==> src/rtl/pwm_generator.sv <==
// Fixed-period PWM generator with a shadowed duty-cycle register.
// A new duty value is loaded into the shadow register through a valid/ready
// handshake. It becomes active only at a period boundary, so a period is
// never cut short or stretched. Dropping enable lets the current period run
// to completion (DRAIN) before the block goes idle.
module pwm_generator #(
  parameter int PERIOD       = 1000,
  parameter int CNT_W        = 10,
  parameter int DUTY_W       = 11,
  parameter int DEFAULT_DUTY = 0
) (
  input  logic              clk_1MHz,
  input  logic              rst_n,
  input  logic              enable,
  input  logic [DUTY_W-1:0] duty_in,
  input  logic              duty_valid,
  output logic              duty_ready,
  output logic              pwm_out,
  output logic              period_done,
  output logic              busy,
  output logic [1:0]        fsm_state
);

  // Handshake: a transfer happens on a rising clock edge where
  // duty_valid & duty_ready are both 1. duty_ready depends only on internal
  // state, never on duty_valid. The master holds duty_in/duty_valid until
  // the transfer happens; while duty_ready is 0, duty_in is ignored.

  typedef enum logic [1:0] {
    IDLE  = 2'd0,
    RUN   = 2'd1,
    DRAIN = 2'd2
  } state_t;

  localparam logic [CNT_W-1:0]  CNT_LAST  = CNT_W'(PERIOD - 1);
  localparam logic [DUTY_W-1:0] PERIOD_D  = DUTY_W'(PERIOD);
  localparam logic [DUTY_W-1:0] DUTY_RST  = DUTY_W'(DEFAULT_DUTY);

  state_t            state;
  state_t            state_nxt;
  logic [CNT_W-1:0]  cnt;
  logic [CNT_W-1:0]  cnt_nxt;
  logic              pending;
  logic [DUTY_W-1:0] shadow;
  logic [DUTY_W-1:0] duty_active;
  logic [DUTY_W-1:0] duty_active_nxt;
  logic [DUTY_W-1:0] duty_eff_nxt;
  logic              pwm_nxt;
  logic              period_done_nxt;
  logic              at_end;
  logic              xfer;

  // Last cycle of a period while the waveform is active.
  assign at_end     = (state != IDLE) && (cnt == CNT_LAST);
  assign duty_ready = ~pending;
  assign xfer       = duty_valid & duty_ready;
  assign busy       = (state != IDLE);
  assign fsm_state  = state;

  // State register.
  always_ff @(posedge clk_1MHz or negedge rst_n) begin
    if (!rst_n) begin
      state <= IDLE;
    end else begin
      state <= state_nxt;
    end
  end

  // Next-state logic: enable always wins; without it, finish the period first.
  always_comb begin
    state_nxt = state;
    case (state)
      IDLE: begin
        if (enable) state_nxt = RUN;
      end
      RUN, DRAIN: begin
        if (enable)      state_nxt = RUN;
        else if (at_end) state_nxt = IDLE;
        else             state_nxt = DRAIN;
      end
      default: state_nxt = IDLE;
    endcase
  end

  // Counter and duty values for the next cycle; registered outputs are built
  // from these so pwm_out lines up with the period index it describes.
  always_comb begin
    cnt_nxt         = cnt + 1'b1;
    duty_active_nxt = duty_active;
    if ((state == IDLE) || at_end) begin
      cnt_nxt = '0;
    end
    if ((state == IDLE) && xfer) begin
      duty_active_nxt = duty_in;
    end else if (at_end && pending) begin
      duty_active_nxt = shadow;
    end
  end

  // Output logic: high while k < min(duty, PERIOD); period_done on k = 0.
  always_comb begin
    duty_eff_nxt    = (duty_active_nxt > PERIOD_D) ? PERIOD_D : duty_active_nxt;
    pwm_nxt         = (state_nxt != IDLE) && (DUTY_W'(cnt_nxt) < duty_eff_nxt);
    period_done_nxt = (state_nxt != IDLE) && ((state == IDLE) || at_end);
  end

  // Counter, shadow register and active duty.
  always_ff @(posedge clk_1MHz or negedge rst_n) begin
    if (!rst_n) begin
      cnt         <= '0;
      pending     <= 1'b0;
      shadow      <= '0;
      duty_active <= DUTY_RST;
    end else begin
      cnt         <= cnt_nxt;
      duty_active <= duty_active_nxt;
      if (at_end && pending) begin
        pending <= 1'b0;
      end
      // A write in the boundary cycle is only possible with pending = 0, so
      // it lands in the shadow and waits for the following boundary.
      if ((state != IDLE) && xfer) begin
        shadow  <= duty_in;
        pending <= 1'b1;
      end
    end
  end

  // Registered waveform outputs.
  always_ff @(posedge clk_1MHz or negedge rst_n) begin
    if (!rst_n) begin
      pwm_out     <= 1'b0;
      period_done <= 1'b0;
    end else begin
      pwm_out     <= pwm_nxt;
      period_done <= period_done_nxt;
    end
  end

endmodule

==> config.mk <==
export PLATFORM = asap7
export DESIGN_NAME = pwm_generator
export DESIGN_NICKNAME = d
export VERILOG_FILES = /design/src/rtl/pwm_generator.sv
export SDC_FILE = /design/constraint.sdc
export NUM_CORES = 1
export LEC_CHECK = 0
export ABC_AREA = 1
export BUFFER_PORTS_ARGS = -buffer_cell BUFx2_ASAP7_75t_R
export CAP_MARGIN = 10
export CORE_UTILIZATION = 45
export CORNER = TC
export DETAILED_ROUTE_END_ITERATION = 10
export HOLD_SLACK_MARGIN = 15.0
export PLACE_DENSITY = 0.64
export SLEW_MARGIN = 30
export SYNTH_ARGS = -nofsm -noshare
export SYNTH_HDL_FRONTEND = slang
export SYNTH_SLANG_ARGS = --single-unit
==> constraint.sdc <==
# times in ps, capacitances in fF
create_clock -name clk_1MHz -period 490 [get_ports clk_1MHz]
set_input_delay 49 -clock clk_1MHz [delete_from_list [all_inputs] [get_ports clk_1MHz]]
set_output_delay 49 -clock clk_1MHz [all_outputs]
set_load 0.5 [all_outputs]
After elaboration in Yosys (flattened, before gate mapping). Cells that the tools add are included.

Bits of input ports: 15. Output and inout port bits: 6. Logic and storage cells: 37. Flip-flop bits (word level): 37.

Magnitude comparators: 2. Add/sub/neg operators: 1. Reductions and logical operators: 12. Bitwise gates (word level): 2. Multiplexer cells: 10. Equal/unequal tests: 3.

Operators by type and width (number): 2-to-1 mux 11 bit (3); > comparator 11 x 10 -> 1 bit (second input constant) (1); < comparator 10 x 11 -> 1 bit (1); adder 10 x 1 -> 10 bit (second input constant) (1); == test 10 bit (second input constant) (1); 2-to-1 mux 10 bit (1); logical AND 1 bit (6); 2-to-1 mux 2 bit (3); nonzero test 2 bit (3); one-hot mux 2 bit (2 select lines) (1); == test 2 x 1 -> 1 bit (second input constant) (1); == test 2 bit (second input constant) (1); logical NOT 2 bit (1); 2-to-1 mux 1 bit (2); OR reduction 2 bit (1); AND 1 bit (1); logical OR 1 bit (1); inverter 1 bit (1).

Longest topological paths before layout. Gate-level depths: netlist (run 1).

Depth in word-level cells: 9. Mapped depth: 18. Depth with buffers taken out: 17.

Least setup slack after synthesis (run 1). Ideal clock, no wire load.

Kind: flip-flop to flip-flop. From: register cnt[6]. To: register pwm_out. Slack: 71.5 ps. Setup time: 23.0 ps. Cell stages (with the launch flop): 18. Data required time: 467.0 ps. Period minus slack after synthesis: 418.5 ps. Buffers on the path: 0. Data arrival time: 395.5 ps. Cell sequence: DFFASRHQNx1 NOR2x1 INVx1 NOR2x1 NAND2x1 NOR3x2 NAND2x1 INVx1 OAI21x1 NOR2x1 NAND2x1 OAI21x1 NAND2x2 AND2x2 NOR2x1 NOR2x1 OAI21x1 AOI21x1.

Longest elaborated chain between the ends: 9. Elaborated cells between the ends (all ways): 16. Classes of those cells: add/sub: 1; order compare: 2; eq/ne: 1; mux: 7; reduce/logical: 5.

Ends and longest elaborated chain: start: declaration (line 41) `logic [CNT_W-1:0] cnt;`; start signal: assignment (line 115) `cnt <= cnt_nxt;`; == test 10 bit (line 54) `assign at_end = (state != IDLE) && (cnt == CNT_LAST);`; logical AND 1 bit (line 54); logical AND 1 bit (line 95) `end else if (at_end && pending) begin`; 2-to-1 mux 11 bit (line 95); 2-to-1 mux 11 bit (line 93) `if ((state == IDLE) && xfer) begin`; > comparator 11 x 10 -> 1 bit (line 102) `duty_eff_nxt = (duty_active_nxt > PERIOD_D) ? PERIOD_D : duty_active_nxt;`; 2-to-1 mux 11 bit (line 102); < comparator 10 x 11 -> 1 bit (line 103) `pwm_nxt = (state_nxt != IDLE) && (DUTY_W'(cnt_nxt) < duty_eff_nxt);`; logical AND 1 bit (*) (line 103); named net pwm_nxt (line 48) `logic pwm_nxt;`; end signal: assignment (line 135) `pwm_out <= pwm_nxt;`; end: declaration (line 18) `output logic pwm_out,`.

The timed path passes the listed nets; every way through them passes the cells marked *. A chain may end at the register's enable or synchronous reset.

Worst setup path in the final report (run 1).
From: register cnt[0]. To: register pwm_out.

Longest elaborated chain between the ends: 9. Elaborated cells between the ends (all ways): 16. Classes of those cells: add/sub: 1; order compare: 2; eq/ne: 1; mux: 7; reduce/logical: 5.

Ends and longest elaborated chain: == test 10 bit (*) (line 54); logical AND 1 bit (*) (line 54); logical AND 1 bit (*) (line 95); 2-to-1 mux 11 bit (*) (line 95); 2-to-1 mux 11 bit (*) (line 93); named net duty_active_nxt[0] (line 46) `logic [DUTY_W-1:0] duty_active_nxt;`; > comparator 11 x 10 -> 1 bit (line 102); 2-to-1 mux 11 bit (*) (line 102); < comparator 10 x 11 -> 1 bit (*) (line 103); logical AND 1 bit (*) (line 103); named net pwm_nxt (line 48).

Marks and branches as above.

==> impl_metrics.tcl, run 1 <==
set metrics [dict create \
    status "completed" \
    r2r_cells 14 \
    n_antenna_cell 0 \
    port_buffers 20 \
    rows 33 \
    grt_pass1_wl_um 1050 \
    power_density_nw_per_um2 8570 \
    die_w_um 11.2 \
    report.final.slew_viol_count 0 \
    max_stage_delay_ps 80 \
    crit_family "simple AND/OR/NAND/NOR gates" \
    worstMarginPinSlew_ps 167 \
    critPathBufInv 2 \
    die-height_um 11.2 \
    ys_ff_latch 37 \
    gp_congestion 0.543 \
    crit_fanout 14 \
    hold_class "input pin to asynchronous set/reset pin" \
    ir_drop_mv 1.74 \
    synth_comb_area_leader "simple AND/OR/NAND/NOR gates" \
    critPathRequiredTime_ps 526 \
    r2r-end "pwm_out" \
    grt_usage_pct 6.47 \
    drc_errors 0 \
    grt_max_degree 38 \
    fin_hold_ws_ps 21.4 \
    final_util_pct 54.4 \
    drt_iter0_markers 38 \
    detail-route-antenna-nets 0 \
    fin_crit_ps 463 \
    htreeDepth 2 \
    avgRoutedWirePerCell_um 1.42 \
    tns_ps 0 \
    netlist_area_um2 37.8 \
    dieArea_um2 125 \
    grt_pass1_vias 2347 \
    seq_area_frac_synth_pct 37.1 \
    synth_top_area_share_pct 37.1 \
    clock_skew_ps 5.53 \
    finalHoldViolCount 0 \
    synth_simple_gate_area_share_pct 30.8 \
    start_util_pct 46.5 \
    cts-buffers-inserted 5 \
    crit_type "flop to flop" \
    clock_tree.buffer_depth 2 \
    cts.sinks 37 \
    coreArea_um2 81.3 \
    setup-violations-final 0 \
    synth_compound_gate_area_share_pct 20.8 \
    fin_nets 377 \
    critPathCapture "pwm_out" \
    start_kind "flop" \
    timing.fmax_ghz 2.16 \
    synthToLayoutAreaGrowth_pct 16.9 \
    io_pins 21 \
    cpMaxStageDelayCell "DFFASRHQNx1" \
    place_hpwl_um 480 \
    r2r_slack_ps 27 \
    syn_avg_cell_area_um2 0.131 \
    cp_num_cells 14 \
    synthXorXnorAreaFrac_pct 1.73 \
    cts-root-buf "BUFx2" \
    routed_wl_um 609 \
    crit_start "cnt[0]" \
    synthFlopType "DFFASRHQNx1" \
    relSlewSlack_pct 47.8 \
    cp_cell_sequence "NOR2x2 -> NAND3x2 -> INVx4 -> NAND3x2 -> BUFx3 -> AOI21x1 -> AOI21x1 -> NOR3x2 -> NAND3x2 -> NAND2x2 -> NAND2x2 -> XOR2x1 -> NOR3x1 -> AOI21x1" \
    rsz0062_at_grt "no" \
    ys_warn_count 1 \
    nFillCells 453 \
    r2r-start "cnt[0]" \
    end_kind "flop" \
    clk_latency_ps 54 \
    synthAdderAreaFrac_pct 0 \
    overflow 0 \
    postSynth.asyncResetShare_pct 100 \
    cap_violations 0 \
    finalCritPeriodShare_pct 94.4 \
    via_count 2396 \
    worstPathArrival_ps 499 \
    cts_tree "done" \
    yosys.area.top_type "DFFASRHQNx1" \
    drive_gt1_share_pct 22.6 \
    drtPass1Iterations 3 \
    netlist_instances 289 \
    synthTopCellsByCount "55 x NOR2x1, 51 x INVx1, 37 x DFFASRHQNx1" \
    via_per_inst 5.59 \
    clkTransAtPathRegs_ps 36 \
    power_leakage_uw 0.0296 \
    yosysUniqueCellTypes 32 \
    synth.area.top_cells "DFFASRHQNx1 37%, NOR2x1 13%, AOI21x1 9.2%" \
    yosysMostFrequentCell "NOR2x1" \
]
per-stage QoR:
step,power [uW],cells,area (um2),setup slack (ps)
6_report,379,429,44.2,27.4
5_1_grt,394,429,44.2,9.64
4_1_cts,381,427,43.9,26.5
3_5_place_dp,318,407,42.1,32.3
3_3_place_gp,317,407,42.1,40.5
2_1_floorplan,297,325,39.4,71.5
layout make-up:
type	count	area, um2	share of cell area (%)
multi-input cells	189	20.2	45.7
well taps	66	1.92	4.35
inverters	54	2.57	5.80
tie cells	37	1.62	3.66
clock buffers	8	0.919	2.08
repair buffers	38	2.97	6.73
flip-flops and latches	37	14.0	31.7
cell families after synthesis:
family / Yosys count
DFF: 37
and+or+nand+nor: 113
buffers and inverters: 62
other: 1
AOI/OAI and AO/OA: 72
xor gates and xnor gates: 4
per-layer routing:
| metal | track usage, % | routed length (um) |
|---|---|---|
| M6 | 0 | 0 |
| M2 | 14.3 | 256 |
| M5 | 1.52 | 13 |
| M4 | 1.82 | 25 |
| M7 | 0 | 0 |
| M3 | 13.7 | 313 |
worst min path at each step:
stage	end	slack, ps	cells after the start
after floorplan	cnt[0]	28	0
after global placement	fsm_state[0]	73	2
after detailed placement	fsm_state[0]	73	2
after CTS	fsm_state[0]	22	1
after global routing	fsm_state[0]	21	3
final	fsm_state[1]	21	1
worst reg2reg max path, stage by stage, from the launching register on:
cell and delay [ps]:
DFFASRHQNx1 80, NOR2x2 29, NAND3x2 30, INVx4 13
NAND3x2 47, BUFx3 40, AOI21x1 12, AOI21x1 34
NOR3x2 30, NAND3x2 32, NAND2x2 22, NAND2x2 19
XOR2x1 26, NOR3x1 18, AOI21x1 13
layout by cell type (no fill, tap or decap):
cell type	count
NOR2x1	55
INVx1	51
BUFx2	37
DFFASRHQNx1	37
TIEHIx1	37
AOI21x1	30
NAND2x1	22
OAI21x1	17
AO21x1	16
AND2x2	9
OR3x1	5
OA21x2	5
NAND2x2	4
AND3x1	4
BUFx3	4
NAND3x2	3
XOR2x2	3
NOR2x2	2
NAND3x1	2
NOR3x2	2
OR2x2	2
NOR3x1	2
AO22x1	2
BUFx8	2
BUFx6f	2
INVx8	1
INVx4	1
AND3x4	1
INVx5	1
OA211x2	1
AO21x2	1
XOR2x1	1
BUFx10	1
where the power goes:
group	switching (uW)	internal (uW)	leakage (uW)	total, uW
registers	21.5	119	0.00621	141
logic	104	71.9	0.0223	176
clock network	29.9	32.5	0.00113	62.4
total	155	223	0.0296	379
flip-flops by register name (all words and copies together) (netlist names):
name	count
pwm_out	1
shadow	11
cnt	10
fsm_state	2
period_done	1
pending	1
duty_active	11
what timing repair did:
action                                 4_1_cts  5_1_grt
setup buffers                                0        0
gates resized for setup                      0        0
endpoints found under the hold margin       12        0
hold buffers                                12        0
Note: power is estimated with default switching activity, not from simulation.
==> run 2: changes to the inputs <==
==> constraint.sdc (replaced) <==
# times in ps, capacitances in fF
create_clock -name clk_1MHz -period 490 [get_ports clk_1MHz]
set_input_delay 24.5 -clock clk_1MHz [delete_from_list [all_inputs] [get_ports clk_1MHz]]
set_output_delay 24.5 -clock clk_1MHz [all_outputs]
set_load 0.5 [all_outputs]
==> run 2 against run 1 <==
First-iteration DRC count increased by 5.3%. Final cell count rose by 4.2%. Flip-flop and latch count stayed put. Critical path type unchanged. Largest cell class unchanged. Highest routed layer unchanged.
==> impl_metrics.tcl, run 2 (synthesis results as in run 1) <==
set metrics [dict create \
    r2r_cells 14 \
    cap_violations 0 \
    drc_errors 0 \
    power_leakage_uw 0.0309 \
    port_buffers 20 \
    routed_wl_um 624 \
    fin_crit_ps 463 \
    ir_drop_mv 1.76 \
    grt_pass1_wl_um 1070 \
    htreeDepth 2 \
    via_per_inst 5.56 \
    p_sw_share_pct 41.0 \
    place_hpwl_um 480 \
    comb_power_share_pct 46.8 \
    worstMarginPinSlew_ps 130 \
    cts.sinks 37 \
    cts_tree "done" \
    start_util_pct 46.5 \
    seq_power_share_pct 36.8 \
    cpMaxStageDelayCell "DFFASRHQNx1" \
    start_kind "flop" \
    max_stage_delay_ps 81 \
    drtPass1Iterations 3 \
    r2r_slack_ps 27 \
    io_pins 21 \
    hold_class "input pin to asynchronous set/reset pin" \
    grt_max_degree 28 \
    clock_skew_ps 5.76 \
    end_kind "flop" \
    rsz0062_at_grt "no" \
    tns_ps 0 \
    grt_usage_pct 6.61 \
    clkPwrFrac_pct 16.4 \
    timing.fmax_ghz 2.16 \
    p_int_uw 225 \
    dieArea_um2 125 \
    multiInputGateArea_um2 20.2 \
    n_antenna_cell 0 \
    finalHoldViolCount 0 \
    drive_gt1_share_pct 26.2 \
    status "completed" \
    fin_nets 395 \
    die_w_um 11.2 \
    relSlewSlack_pct 59.2 \
    seq_area_um2 14.0 \
    r2r-end "pwm_out" \
    gp_congestion 0.543 \
    avgRoutedWirePerCell_um 1.40 \
    grt_pass1_vias 2411 \
    nFillCells 461 \
    final_cell_mix "55 x NOR2x1, 55 x BUFx2, 51 x INVx1" \
    clock_tree.buffer_depth 2 \
    cp_cell_sequence "NOR2x2 -> NAND3x2 -> INVx4 -> NAND3x2 -> BUFx3 -> AOI21x1 -> AOI21x1 -> NOR3x2 -> NAND3x2 -> NAND2x2 -> NAND2x2 -> XOR2x1 -> NOR3x1 -> AOI21x1" \
    finalCritPeriodShare_pct 94.5 \
    via_count 2487 \
    crit_fanout 14 \
    clk_latency_ps 54 \
    coreArea_um2 81.3 \
    reg_top3 "duty_active: 11 flops, shadow: 11 flops, cnt: 10 flops" \
    worstPathArrival_ps 499 \
    overflow 0 \
    drt_iter0_markers 40 \
    p_sw_uw 156 \
    report.final.slew_viol_count 0 \
    detail-route-antenna-nets 0 \
    cts-buffers-inserted 5 \
    r2r-start "cnt[0]" \
    rows 33 \
    fin_hold_ws_ps 16.7 \
    setup-violations-final 0 \
    cts-root-buf "BUFx2" \
    crit_type "flop to flop" \
    critPathRequiredTime_ps 526 \
    synthToLayoutAreaGrowth_pct 20.3 \
    clkTransAtPathRegs_ps 37 \
    power_density_nw_per_um2 8380 \
    die-height_um 11.2 \
]
run 2: changes by cell type in the layout (fill, tap and decap cells not counted), sizes merged:
cell,delta
BUF,+18
run 2: routing by layer:
| layer | global-route usage (%) | up-vias | routed length (um) |
|---|---|---|---|
| M3 | 14.1 | 62 | 322 |
| M2 | 14.6 | 1374 | 259 |
| M6 | 0 | 0 | 0 |
| M7 | 0 | - | 0 |
| M1 | - | 1037 | - |
| M5 | 1.45 | 0 | 10 |
| M4 | 1.92 | 14 | 30 |
run 2: power groups by stage:
stage               sequential [uW]  clock [uW]  combinational, uW
finish                          140        62.4                178
global route                    142        65.9                189
detailed placement              144           0                174
CTS                             141        63.7                178
floorplan                       142           0                155
global placement                144           0                173
run 2: worst max path at each step:
| stage | start | slack (ps) | endpoint |
|---|---|---|---|
| 2_1_floorplan | cnt[6] | 72 | pwm_out |
| 3_3_place_gp | cnt[0] | 41 | pwm_out |
| 3_5_place_dp | cnt[0] | 32 | pwm_out |
| 4_1_cts | cnt[0] | 27 | pwm_out |
| 5_1_grt | cnt[0] | 9 | pwm_out |
| 6_report | cnt[0] | 27 | pwm_out |
run 2: repair_timing:
action / 4_1_cts / 5_1_grt
hold buffers: 28 / 2
setup buffers: 0 / 0
endpoints found under the hold margin: 61 / 2
gates resized for setup: 0 / 0
run 2: worst max-delay path: cells and delay by family (launching register included):
kind	cells	cell delay, ps
flip-flops	1	81
AO/OA/AOI/OAI	3	58
buffers and inverters	2	52
XOR/XNOR	1	26
AND/OR/NAND/NOR	8	223
run 2: through the flow:
step                total power [uW]  worst slack (ps)  instances  util, %  cell area (um2)
floorplan                        297              71.5        325        -             39.4
global placement                 317              40.5        407     51.8             42.1
detailed placement               318              32.3        407     51.8             42.1
CTS                              383              26.5        443     55.5             45.1
global route                     397              9.00        447     56.0             45.5
finish                           381              26.7        447     56.0             45.5
run 2: cell type report:
class	count	area share, %
tap	66	4.23
multi-input combinational	189	44.3
clock buffer	8	2.02
sequential	37	30.8
inverter	54	5.64
timing repair buffer	56	9.41
tie	37	3.55
